**config.mk**
```make
export PLATFORM = asap7
export DESIGN_NAME = ariscv_fetch_ctrl
export DESIGN_NICKNAME = d
export VERILOG_FILES = /design/src/rtl/ariscv_pkg.sv /design/src/rtl/ariscv_fetch_ctrl.sv
export SDC_FILE = /design/constraint.sdc
export NUM_CORES = 1
export LEC_CHECK = 0
export BUFFER_PORTS_ARGS = -buffer_cell BUFx4_ASAP7_75t_R
export CAP_MARGIN = 20
export CORE_UTILIZATION = 59
export CORNER = BC
export DETAILED_ROUTE_END_ITERATION = 10
export PLACE_DENSITY = 0.86
export SETUP_SLACK_MARGIN = 5.0
export SKIP_LAST_GASP = 1
export SLEW_MARGIN = 30
export SYNTH_ARGS = -nofsm -noshare
export SYNTH_HDL_FRONTEND = slang
export SYNTH_SLANG_ARGS = --single-unit
```
**constraint.sdc**
```tcl
# times in ps, capacitances in fF
create_clock -name aclk -period 310 [get_ports aclk]
set_input_delay 15.5 -clock aclk [delete_from_list [all_inputs] [get_ports aclk]]
set_output_delay 15.5 -clock aclk [all_outputs]
set_load 0.5 [all_outputs]
```
**src/rtl/ariscv_pkg.sv**
```systemverilog
// rtl/ariscv_pkg.sv - shared types and defaults for the ariscv fetch controller
//
// Purpose: holds the fetch FSM state encoding and the default width of the
// fetched-instruction counter, so that every file uses the same definitions.
// Ports: none (package).
package ariscv_pkg;

  localparam int CNT_NBW_DEFAULT = 32;

  typedef enum logic [1:0] {
    ST_IDLE  = 2'd0,
    ST_ISSUE = 2'd1,
    ST_WAIT  = 2'd2
  } fetch_state_e;

endpackage

```
**src/rtl/ariscv_fetch_ctrl.sv**
```systemverilog
// rtl/ariscv_fetch_ctrl.sv - instruction fetch sequencing FSM with delivered-instruction counter
//
// Purpose: issues one instruction-memory request at a time, loads the
// fetch/decode register on each response, handles branch/jump redirects
// (including a response that is already in flight) and counts delivered
// instructions.
// Ports:
//   aclk, rst_async_n        clock, asynchronous active-low reset
//   i_start                  level, fetching enabled
//   o_imem_req / i_imem_ack  one-cycle request / response pulses
//   i_dec_ready              decode consumes the fetch/decode register
//   i_redirect               one-cycle taken branch/jump, target valid
//   o_pc_en, o_pc_src        PC load strobe and mux select (0 = PC+4, 1 = target)
//   o_fd_en, o_fd_valid      fetch/decode register load strobe and valid flag
//   o_busy                   FSM is not idle
//   o_fetch_cnt              number of instructions delivered (wraps)
module ariscv_fetch_ctrl
  import ariscv_pkg::*;
#(
  parameter int CNT_NBW = CNT_NBW_DEFAULT
) (
  input  logic               aclk,
  input  logic               rst_async_n,
  input  logic               i_start,
  output logic               o_imem_req,
  input  logic               i_imem_ack,
  input  logic               i_dec_ready,
  input  logic               i_redirect,
  output logic               o_pc_en,
  output logic               o_pc_src,
  output logic               o_fd_en,
  output logic               o_fd_valid,
  output logic               o_busy,
  output logic [CNT_NBW-1:0] o_fetch_cnt
);

  fetch_state_e        state_q, state_d;
  logic                discard_q, discard_d;
  logic                fd_valid_q, fd_valid_d;
  logic [CNT_NBW-1:0]  fetch_cnt_q, fetch_cnt_d;

  logic                imem_req;
  logic                pc_en;
  logic                pc_src;
  logic                fd_en;
  logic                load;

  always_ff @(posedge aclk or negedge rst_async_n) begin
    if (!rst_async_n) begin
      state_q     <= ST_IDLE;
      discard_q   <= 1'b0;
      fd_valid_q  <= 1'b0;
      fetch_cnt_q <= '0;
    end else begin
      state_q     <= state_d;
      discard_q   <= discard_d;
      fd_valid_q  <= fd_valid_d;
      fetch_cnt_q <= fetch_cnt_d;
    end
  end

  always_comb begin
    state_d     = state_q;
    discard_d   = discard_q;
    fd_valid_d  = fd_valid_q;
    fetch_cnt_d = fetch_cnt_q;
    imem_req    = 1'b0;
    pc_en       = 1'b0;
    pc_src      = 1'b0;
    fd_en       = 1'b0;
    load        = 1'b0;

    case (state_q)
      ST_IDLE: begin
        if (i_start) begin
          state_d = ST_ISSUE;
        end
      end
      ST_ISSUE: begin
        // A request is only launched if the fetch/decode slot will be free
        // when the response lands, and never in a redirect cycle (the PC is
        // being reloaded and would be stale on the memory side).
        if (!i_start) begin
          state_d = ST_IDLE;
        end else if ((!fd_valid_q || i_dec_ready) && !i_redirect) begin
          imem_req = 1'b1;
          state_d  = ST_WAIT;
        end
      end
      ST_WAIT: begin
        if (i_imem_ack) begin
          state_d   = ST_ISSUE;
          discard_d = 1'b0;
          // A response fetched from the old path (earlier redirect) or
          // arriving together with a redirect is dropped.
          if (!discard_q && !i_redirect) begin
            load = 1'b1;
          end
        end else if (i_redirect) begin
          discard_d = 1'b1;
        end
      end
      default: begin
        state_d = ST_IDLE;
      end
    endcase

    if (load) begin
      fd_en       = 1'b1;
      pc_en       = 1'b1;
      fetch_cnt_d = fetch_cnt_q + CNT_NBW'(1);
    end

    // Consume clears the slot unless a new instruction is loaded the same cycle.
    if (fd_valid_q && i_dec_ready) begin
      fd_valid_d = 1'b0;
    end
    if (load) begin
      fd_valid_d = 1'b1;
    end

    // Redirect takes the target in any state and flushes the slot.
    if (i_redirect) begin
      pc_en      = 1'b1;
      pc_src     = 1'b1;
      fd_valid_d = 1'b0;
    end
  end

  // Strobes depend on live inputs, so they are masked while reset is held.
  assign o_imem_req  = imem_req & rst_async_n;
  assign o_pc_en     = pc_en & rst_async_n;
  assign o_pc_src    = pc_src & rst_async_n;
  assign o_fd_en     = fd_en & rst_async_n;
  assign o_fd_valid  = fd_valid_q;
  assign o_busy      = (state_q != ST_IDLE);
  assign o_fetch_cnt = fetch_cnt_q;

endmodule
```
==> flow_results.org, run 1 <==
** Setup path
- The setup check on the worst reg-to-reg path leaves a slack of 74 ps.
- STA classifies the critical path endpoint as a register.
- STA puts the critical path data arrival time at 261 ps.
- Startpoint type of the worst setup path :: register
- Data on the critical path is required at its endpoint by 335 ps.
- FF-to-FF path depth :: 5
- Origin of the critical flop-to-flop path :: state_q[0]$_DFFE_PN0P_
- Largest driver fanout on the critical path :: 8
- In this run the critical register-to-register path is captured at o_fetch_cnt[20]$_DFFE_PN0P_.
- The worst setup path is of the reg -> reg kind.

** Min path
- Cell depth of the worst hold path :: 3
- Sink of the worst hold path :: o_fd_valid$_DFFE_PN0P_
- The worst hold path begins at i_redirect.
- Worst min-delay path category :: in -> reg

** Logic synthesis
- Avg Inst Size Synth :: 0.152 um^2
- Number of synthesized register bits :: 36
- The share of synthesized area in the top cell type comes to 0.498.
- Most area-consuming cells after synthesis :: DFFASRHQNx1, XNOR2x2, INVx1
- Mapped cell area :: 27.4 um^2
- Part of the Yosys area used for sequential elements :: 0.498
- For this run, the number of Yosys warnings is 1.
- The largest total area in the synthesized netlist belongs to DFFASRHQNx1.
- After technology mapping, the gate count stands at 180.
- Counting distinct cell types in the post-synthesis netlist gives 22.

** CTS
- Clock Root Buffer :: BUFx2
- Once the clock tree was built, the resizer swapped 0 gates to a different size.
- Counting the buffers created by CTS gives 5.
- The clock net in this run drives a total of 36 sinks.
- The number of hold buffers added after CTS was 6.
- No sink is reached through more buffers than the 2 on the longest clock path.
- Clock-pin slew was measured on the worst setup and hold paths at 23 ps.
- Clock latency on the worst-skew pair, taken at its later pin, is 38 ps.
- CTS tree :: built
- Number of buffers added for setup after CTS :: 0
- Number of levels in the clock H-tree :: 2

** Floorplanning
- After floorplanning, the core was divided into 24 placement rows.
- DIE AREA :: 77.7 um^2
- Number of placed I/O pins :: 44
- Std-Cell Core Area :: 43.7 um^2
- Measured along the y axis, the die boundary spans 8.82 um.
- For this configuration, the core starts out at a cell density of 0.627.
- The die is 8.82 um wide.

** STA
- The worst path needs 236 ps of the cycle, external delays included.
- Unrepaired setup endpoints after global routing :: false
- Setup ws final :: 74.4 ps
- Maximum clock rate :: 4240 MHz
- Setup violations remaining at the end of the flow were counted as 0.
- At the pin with the least slew margin, the transition time is 58.3 ps.
- Minimum hold slack :: 5.16 ps
- The worst pin sits at a relative slew slack of 0.818.
- Summed over all failing endpoints, the final setup total negative slack is 0 ps.
- Dividing the final minimum period by the clock period gives 0.760.
- Max Transition Viols Final :: 0
- Total count of hold-check failures in the final report :: 0
- Between clock sinks in the finished design, the worst skew comes to 3.65 ps.

** Power and ir drop
- For this design the static power due to leakage is 17.7 nW.
- The worst-case IR drop observed on VDD is 2.46 mV.
- Dividing total power by cell area gives a power density of 9920 mW/mm^2.

** Global route
- Global-route wire length before repair :: 857 um
- The number of global-route vias before repair came to 1859.
- Grt total ovfl :: 0
- Entering global routing, the biggest net connects 33 pins.
- For this run, the total global-route usage over all layers was measured as 0.0869.

** Final layout
- Summing all flip-flop and latch instances after layout gives 13.6 um^2.
- Final instance count without filler cells :: 317
- The layout has 224 filler cells.
- The top cell types in the final layout, fill and taps aside, are BUFx4, INVx1, DFFASRHQNx1, TIEHIx1, XNOR2x2.
- The area growth from synthesis to layout is 30.2%.
- Fraction of layout cells with a size suffix above 1 :: 0.338
- The net count of the finished layout is 275.
- Area of combinational cells with multiple inputs :: 11.8 um^2
- Number of antenna diodes :: 0
- Leaving out fill and tap cells, the most frequent cell in the layout is BUFx4.

** Drt
- Iteration-0 DRC count of the detailed router :: 36
- The pre-antenna-repair detailed-routing pass consisted of 3 iterations.
- Residual DRC count :: 0
- Post-DR wirelength/cell :: 1.58 um
- Per-cell via count in the routed design :: 6.09
- Antenna violation net count after detailed routing :: 0
- Number of vias after detailed routing :: 1930
- Overall routed net length :: 501 um

** Place
- I/O Buffers :: 43
- The congestion estimate from routability-driven global placement came to 0.520.
- After legalization and detailed placement, the total HPWL measured 378 um.
- At the placement stage, the worst setup path has a slack of 80.8 ps.
- Counting tap cells, the placed design contains a total of 303 instances.

** Flow run
- Number of max-cap violations :: 0

** Outcome
- Outcome :: completed
-- metal layers --
| metal | share of wire | routed length [um] | up-vias | GRT usage |
|---|---|---|---|---|
| M1 | - | - | 721 | - |
| M2 | 0.36 | 182 | 1043 | 0.197 |
| M3 | 0.47 | 234 | 142 | 0.161 |
| M4 | 0.13 | 65 | 24 | 0.0394 |
| M5 | 0.038 | 19 | 0 | 0.0323 |
| M6 | 0 | 0 | 0 | 0 |
| M7 | 0 | 0 | - | 0 |
-- registers in the layout, summed over array words and instances (netlist names) --
name and cells:
state_q 2, discard_q 1, o_fetch_cnt 32, o_fd_valid 1
-- synth_stat cells, drive strengths merged --
master and instances:
AND2 4, AND3 3, AND5 1, AO21 4
AO32 1, BUF 3, DFFASRHQN 36, INV 39
NAND2 2, NOR2 5, NOR3 1, OA21 2
OAI21 1, OAI22 1, OR2 6, OR3 17
OR4 15, OR5 9, TIEHI 1, XNOR2 29
-- per-stage QoR --
stage	total power, mW	instance area [um^2]	util
6_report	0.354	35.7	0.817
5_1_grt	0.366	35.7	0.817
4_1_cts	0.355	35.6	0.815
3_5_place_dp	0.250	34.5	0.789
3_3_place_gp	0.250	34.5	0.789
2_1_floorplan	0.214	29.0	-
-- where the power goes --
| part | internal, mW | switching [mW] |
|---|---|---|
| Clock | 0.0506 | 0.0541 |
| Sequential | 0.149 | 0.0189 |
| Combinational | 0.0496 | 0.0323 |
-- worst max-delay path, cell delays in order (launching register included) --
cell and delay (ps):
DFFASRHQNx1 55, INVx1 22, OR5x1 49, OR4x1 49, OR3x1 26, XNOR2x2 21
-- how the worst max path moves through the flow --
stage                           startpoint                          end  slack (ps)  cells past startpoint
finish              state_q[0]$_DFFE_PN0P_  o_fetch_cnt[20]$_DFFE_PN0P_          74                      5
global route        state_q[0]$_DFFE_PN0P_  o_fetch_cnt[20]$_DFFE_PN0P_          70                      5
CTS                 state_q[0]$_DFFE_PN0P_  o_fetch_cnt[20]$_DFFE_PN0P_          77                      5
detailed placement  state_q[0]$_DFFE_PN0P_  o_fetch_cnt[20]$_DFFE_PN0P_          81                      5
global placement    state_q[0]$_DFFE_PN0P_  o_fetch_cnt[20]$_DFFE_PN0P_          84                      5
floorplan           state_q[0]$_DFFE_PN0P_  o_fetch_cnt[20]$_DFFE_PN0P_          94                      7
-- kinds of logic after synthesis --
logic type,Yosys count,synth area share
buf+inv,42,0.0712
simple gates,63,0.222
xor+xnor,29,0.173
flops,36,0.498
other cells,1,0.00159
compound gates,9,0.0340
-- area by class of cell --
type,instances,area share
multi-input cells,101,0.330
flip-flops and latches,36,0.382
well taps,48,0.0392
tie cells,36,0.0441
clock buffers,7,0.0200
inverters,39,0.0478
repair buffers,50,0.137
(Power assumes the default switching activity.)
==> inputs of run 2 (changes only) <==
Settings changed: CORE_UTILIZATION 59 to 50, PLACE_DENSITY 0.86 to 0.78.
Clock period 310 ps to 210 ps, I/O delays scaled along.
==> flow_results.org, run 2 (synthesis results as in run 1) <==
** STA
- The worst-margin pin slew came to 118 ps (+59.6 ps).
- Headroom to the max-slew limit :: 0.631 (-0.186)
- Share of the clock period used by the worst path :: 0.981 (+0.221)
- Max Transition Viols Final :: 0 (unchanged)
- The number of failing setup endpoints in the final timing report was 0 (unchanged).
- The setup total negative slack is 0 ps (unchanged).
- The clock period minus worst slack was 206 ps (-29.6 ps).
- The hold violation total from the final report came to 0 (unchanged).
- Maximum clock rate :: 4850 MHz (+14%)
- Setup repair after global routing could not meet its margin everywhere.
- The worst hold slack across all endpoints came to 6.74 ps (+1.58 ps).
- The worst setup slack after layout was 3.95 ps (-70.4 ps).
- The clock skew was 3.21 ps (-0.439 ps).

** Drt
- Per-cell via count in the routed design :: 5.88 (-3.5%)
- The via count came to 2075 (+7.5%).
- Antenna violation net count after detailed routing :: 0 (unchanged)
- Residual DRC count :: 0 (unchanged)
- The routed length per placed instance is 1.51 um (-4.5%).
- The total routed wirelength was 533 um (+6.4%).
- The first-pass iteration count of the detailed router was 3 (unchanged).
- Iteration-0 DRC count of the detailed router :: 27 (-25%)

** Power and ir drop
- The static power due to leakage was 21.1 nW (+19%).
- Power per unit of standard cell area :: 14100 mW/mm^2 (+42%)
- The maximum resistive drop on vdd was 3.81 mV (+55%).

** Setup path
- FF-to-FF path depth :: 5 (unchanged)
- Walking the worst path, the cells encountered are OR4x1, OR5x1, OR4x1, OR4x1, XNOR2x2.
- Timing endpoint of the critical path :: o_fetch_cnt[29]$_DFFE_PN0P_
- Setup slack, reg-to-reg :: 4 ps (-70 ps)
- The worst path arrival time was 231 ps (-30 ps).
- In this run the critical register-to-register path is captured at o_fetch_cnt[29]$_DFFE_PN0P_.
- In this run the worst setup path begins at o_fetch_cnt[10]$_DFFE_PN0P_.
- Critical-path top delay cell :: DFFASRHQNx1
- Most numerous cell on the critical path :: OR4x1
- The data required time of the worst path was 235 ps (-101 ps).
- The biggest fanout along the worst timing path was 3 (-5).
- Highest cell delay on the worst timing path :: 50 ps (-5 ps)
- The critical path in this run is classified as reg -> reg.
- STA classifies the critical path startpoint as a register.
- The worst setup path is captured at a register.
- Origin of the critical flop-to-flop path :: o_fetch_cnt[10]$_DFFE_PN0P_

** Place
- DP Cell Count :: 331 (+9.2%)
- I/O Buffers :: 43 (unchanged)
- Worst setup slack before clock tree synthesis :: 3.96 ps (-76.9 ps)
- The final weighted congestion of routability-driven global placement was 0.551 (+5.9%).
- The total half-perimeter wirelength after legalization and detailed placement was 405 um (+7.1%).

** Floorplanning
- The die boundary height is 9.41 um (+6.7%).
- The boundary pin count is 44 (unchanged).
- The starting density of the core came to 0.512 (-0.115).
- The core box area was 53.5 um^2 (+22%).
- Row count :: 27 (+13%)
- DIE AREA :: 88.5 um^2 (+14%)
- Die extent in x :: 9.41 um (+6.7%)

** CTS
- TritonCTS built the clock tree.
- The CTS buffer count came to 5 (unchanged).
- Clock Sink Count :: 36 (unchanged)
- The clock input transition at the sequential cells of the worst setup and hold paths came to 24 ps (about the same).
- Clock Root Buffer :: BUFx2
- The clock latency on the worst-skew pair was 37 ps (about the same).
- Number of buffers between clock root and the deepest sink :: 2 (unchanged)
- The H-tree depth reported by CTS came to 2 (unchanged).

** Global route
- The combined global-route utilization of all metal layers came to 0.0793 (-0.00752).
- Grt total ovfl :: 0 (unchanged)
- The wire length of the first global-routing pass came to 904 um (+5.5%).
- Largest net degree at the start of global routing :: 37 (+12%)
- Number of global-route vias before repair :: 2023 (+8.8%)

** Final layout
- Most used cells in the layout excluding fill and tap cells :: BUFx4, INVx1, DFFASRHQNx1, TIEHIx1, BUFx3
- The number of diodes came to 0 (unchanged).
- Layout overhead on the synthesized area :: 41.1%
- Final instance count without filler cells :: 353 (+11%)
- The final net count came to 305 (+11%).
- Flip-flop count of the largest register, all copies and words added :: 32 (unchanged)
- Fraction of layout cells with a size suffix above 1 :: 0.418 (+0.0798)
- The library cell used most frequently in the layout, excluding fill and tap cells, is BUFx4.

** Min path
- Worst min-delay path category :: in -> reg

** Flow run
- The max-capacitance violation count came to 0 (unchanged).

** Outcome
- Outcome :: completed
[run 2: cell types whose count changed in the layout (fill, tap and decap cells not counted), sizes merged]
cell / previous run / this run
BUF: 57 / 87
[run 2: how the worst min path moves through the flow]
stage	start	to	slack [ps]	depth (start not counted)
final	i_redirect	state_q[0]$_DFFE_PN0P_	7	4
after global routing	i_imem_ack	discard_q$_DFFE_PN0P_	6	4
after CTS	i_redirect	state_q[0]$_DFFE_PN0P_	5	4
after detailed placement	rst_async_n	o_fetch_cnt[23]$_DFFE_PN0P_	26	1
after global placement	rst_async_n	state_q[0]$_DFFE_PN0P_	26	1
after floorplan	rst_async_n	discard_q$_DFFE_PN0P_	-6	0
[run 2: final cells by class]
| type | count | area (um^2) |
|---|---|---|
| fillers | 277 | 14.8 |
| flip-flops and latches | 36 | 13.6 |
| multi-input cells | 101 | 12.0 |
| repair buffers | 80 | 7.52 |
| inverters | 39 | 1.72 |
| well taps | 54 | 1.57 |
| tie cells | 36 | 1.57 |
| clock buffers | 7 | 0.671 |
[run 2: through the flow]
step           power, mW  utilization  instance area, um^2
2_1_floorplan      0.316            -                 29.0
3_3_place_gp       0.390        0.684                 36.6
3_5_place_dp       0.392        0.684                 36.6
4_1_cts            0.545        0.713                 38.2
5_1_grt            0.564        0.723                 38.7
6_report           0.546        0.723                 38.7
[run 2: metal layers]
metal	routed length (um)	share of wire	global-route usage	vias to the layer above
M1	-	-	-	779
M2	184	0.35	0.166	1119
M3	265	0.50	0.160	152
M4	64	0.12	0.0382	25
M5	19	0.036	0.0243	0
M6	0	0	0	0
M7	0	0	0	-
[run 2: critical path: cells and delay by family, from the launching register on]
family / cells / cell delay [ps]
simple gates: 4 / 122
flops: 1 / 50
xor+xnor: 1 / 21
[run 2: power breakdown]
| part | total, mW | internal [mW] | switching, mW |
|---|---|---|---|
| Sequential | 0.239 | 0.220 | 0.0197 |
| Combinational | 0.156 | 0.0937 | 0.0620 |
| Clock | 0.151 | 0.0702 | 0.0808 |
[run 2: timing repair]
action | CTS | global route
endpoints found under the hold margin | 39 | 0
setup buffers | 4 | 4
gates resized for setup | 1 | 2
hold buffers | 7 | 0
pin swaps | 6 | 9
setup endpoints to repair | 8 | 13
==> inputs of run 3 (changes only) <==
Settings changed: CORE_UTILIZATION 50 to 59, PLACE_DENSITY 0.78 to 0.86.
Clock period 210 ps to 260 ps, I/O delays scaled along.
==> flow_results.org, run 3 (synthesis results as in run 1) <==
** Outcome
- Outcome :: completed

** CTS
- The cell sitting at the root of the clock tree is a BUFx2.
- TritonCTS built the clock tree.
- The number of buffers added for setup after CTS came to 0 (-4).
- The CTS buffer count came to 5 (unchanged).
- Clock Sink Count :: 36 (unchanged)
- The cts-stage hold buffer count came to 8 (+1).
- Number of cells upsized or downsized after cts :: 0 (-1)
- The maximum clock path buffer count is 2 (unchanged).
- Clock-pin slew of the registers on the worst-case setup and hold paths :: 23 ps (about the same)
- The clock latency on the worst-skew pair was 38 ps (about the same).
- The H-tree depth reported by CTS was 2 (unchanged).

** Drt
- The via count came to 1941 (-6.5%).
- The routed length per placed instance came to 1.60 um (+6.2%).
- The post-detailed-route via-to-cell ratio was 6.07 (+3.2%).
- The remaining antenna violation count was 0 (unchanged).
- Residual DRC count :: 0 (unchanged)
- Iteration count of the initial detailed-routing pass :: 5 (+2)
- The total routed wirelength came to 513 um (-3.8%).
- The initial detailed-routing violation count was 36 (+33%).

** STA
- The clock skew was 3.81 ps (+0.599 ps).
- The final-report max-slew violation count is 0 (unchanged).
- Total count of hold-check failures in the final report :: 0 (unchanged)
- The worst-margin pin slew was 97.2 ps (-20.7 ps).
- The clock period minus worst slack is 237 ps (+30.6 ps).
- Unrepaired setup endpoints after global routing :: false
- The final period utilization came to 0.910 (-0.0711).
- Headroom to the max-slew limit :: 0.696 (+0.0648)
- The number of failing setup endpoints in the final timing report was 0 (unchanged).
- Fin Setup TNS :: 0 ps (unchanged)
- Maximum clock rate :: 4230 MHz (-13%)
- Setup ws final :: 23.4 ps (+19.4 ps)

** Floorplanning
- The boundary pin count is 44 (unchanged).
- DIE AREA :: 77.7 um^2 (-12%)
- The starting density of the core is 0.627 (+0.115).
- The chip width came to 8.82 um (-6.3%).
- The number of cell rows was 24 (-11%).
- Std-Cell Core Area :: 43.7 um^2 (-18%)
- The die boundary height is 8.82 um (-6.3%).

** Global route
- Global-route wire length before repair :: 837 um (-7.4%)
- The leftover overflow at the end of global routing is 0 (unchanged).
- The combined global-route utilization of all metal layers is 0.0855 (+0.00617).
- The pin count of the biggest net entering global routing was 31 (-16%).
- The number of global-route vias before repair came to 1863 (-7.9%).

** Setup path
- The startpoint identified for the worst register-to-register timing path is state_q[0]$_DFFE_PN0P_.
- Largest driver fanout on the critical path :: 8 (+5)
- Startpoint type of the worst setup path :: register
- In this run the worst setup path begins at state_q[0]$_DFFE_PN0P_.
- The data required time of the worst path is 286 ps (+51 ps).
- Arrival time of the worst setup path :: 263 ps (+32 ps)
- Critical Path End Type :: register
- Crit path kind :: reg -> reg

** Power and ir drop
- The power spent charging and discharging nets was 0.128 mW (-21%).
- Share of total power in the clock network :: 0.284 (+0.008)
- The internal power consumption is 0.290 mW (-24%).
- Fraction of power spent switching nets :: 0.306 (+0.00836)
- The combinational share of power came to 0.240 (-0.045).
- The maximum resistive drop on vdd is 2.97 mV (-22%).
- The total chip power is 0.418 mW (-23%).
- The static power due to leakage came to 17.8 nW (-16%).
- The cell area power density came to 11700 mW/mm^2 (-17%).
- Sequential Power Share :: 0.476 (+0.038)

** Final layout
- Layout overhead on the synthesized area :: 30.7%
- The library cell used most frequently in the layout, excluding fill and tap cells, is BUFx4.
- Final instance count without filler cells :: 320 (-9.3%)
- In the layout the commonest cells are BUFx4, INVx1, DFFASRHQNx1, TIEHIx1, XNOR2x2.
- Number of antenna diodes :: 0 (unchanged)
- The final net count came to 277 (-9.2%).
- Flip-flop count of the largest register, all copies and words added :: 32 (unchanged)
- The layout cell share with drive strength beyond 1 was 0.346 (-0.0725).

** Place
- The final weighted congestion of routability-driven global placement is 0.517 (-6.2%).
- Worst setup slack before clock tree synthesis :: 29.5 ps (+25.5 ps)
- Sum of net half-perimeters after detailed placement :: 390 um (-3.5%)
- DP Cell Count :: 304 (-8.2%)
- I/O Buffers :: 43 (unchanged)

** Flow run
- The max-capacitance violation count is 0 (unchanged).

** Min path
- Critical hold path startpoint :: i_redirect
- In this run the worst hold path is classified as in -> reg.
## run 3: changes by cell type in the layout (fill, tap and decap cells not counted), sizes merged
cell and delta:
BUF -27
## run 3: per-stage QoR
| step | instance area (um^2) | util | hold slack [ps] |
|---|---|---|---|
| after global routing | 35.9 | 0.820 | 1.02 |
| after CTS | 35.9 | 0.820 | 1.60 |
| after detailed placement | 34.6 | 0.791 | 27.0 |
| after floorplan | 29.0 | - | -3.90 |
| final | 35.9 | 0.820 | 2.47 |
| after global placement | 34.6 | 0.791 | 27.3 |
## run 3: final cells by class
| type | count | area, um^2 |
|---|---|---|
| Sequential cell | 36 | 13.6 |
| Multi-Input combinational cell | 101 | 11.8 |
| Fill cell | 215 | 7.89 |
| Timing Repair Buffer | 52 | 5.06 |
| Inverter | 39 | 1.71 |
| Tie cell | 36 | 1.57 |
| Tap cell | 48 | 1.40 |
| Clock buffer | 8 | 0.685 |
## run 3: metal layers
metal,share of wire,vias to the layer above,wire length [um],track usage
M3,0.50,136,255,0.170
M6,0,0,0,0
M5,0.029,0,15,0.0267
M7,0,-,0,0
M4,0.12,24,61,0.0410
M1,-,724,-,-
M2,0.35,1057,181,0.181
## run 3: path summary, 6_finish.rpt
path / end / slack [ps] / cells past startpoint
setup / recovery: o_fetch_cnt[20]$_DFFE_PN0P_ / 23 / 5
hold reg to reg: o_fetch_cnt[31]$_DFFE_PN0P_ / 43 / 2
hold / removal: o_fd_valid$_DFFE_PN0P_ / 2 / 3
max in group asynchronous: o_fetch_cnt[9]$_DFFE_PN0P_ / 188 / 5
min in group asynchronous: o_fetch_cnt[12]$_DFFE_PN0P_ / 9 / 4
setup reg to reg: o_fetch_cnt[20]$_DFFE_PN0P_ / 23 / 5
## run 3: worst max-delay path, cell delays in order, from the launching register on
cell,delay [ps]
DFFASRHQNx1,55
INVx1,21
OR5x1,50
OR4x1,50
OR3x1,26
XNOR2x2,21
## run 3: power groups by stage
stage               logic (mW)  clock network (mW)  registers, mW
floorplan               0.0555                   0          0.200
global placement        0.0955                   0          0.203
finish                   0.100               0.119          0.199
detailed placement      0.0969                   0          0.204
global route             0.105               0.125          0.201
CTS                      0.101               0.119          0.199
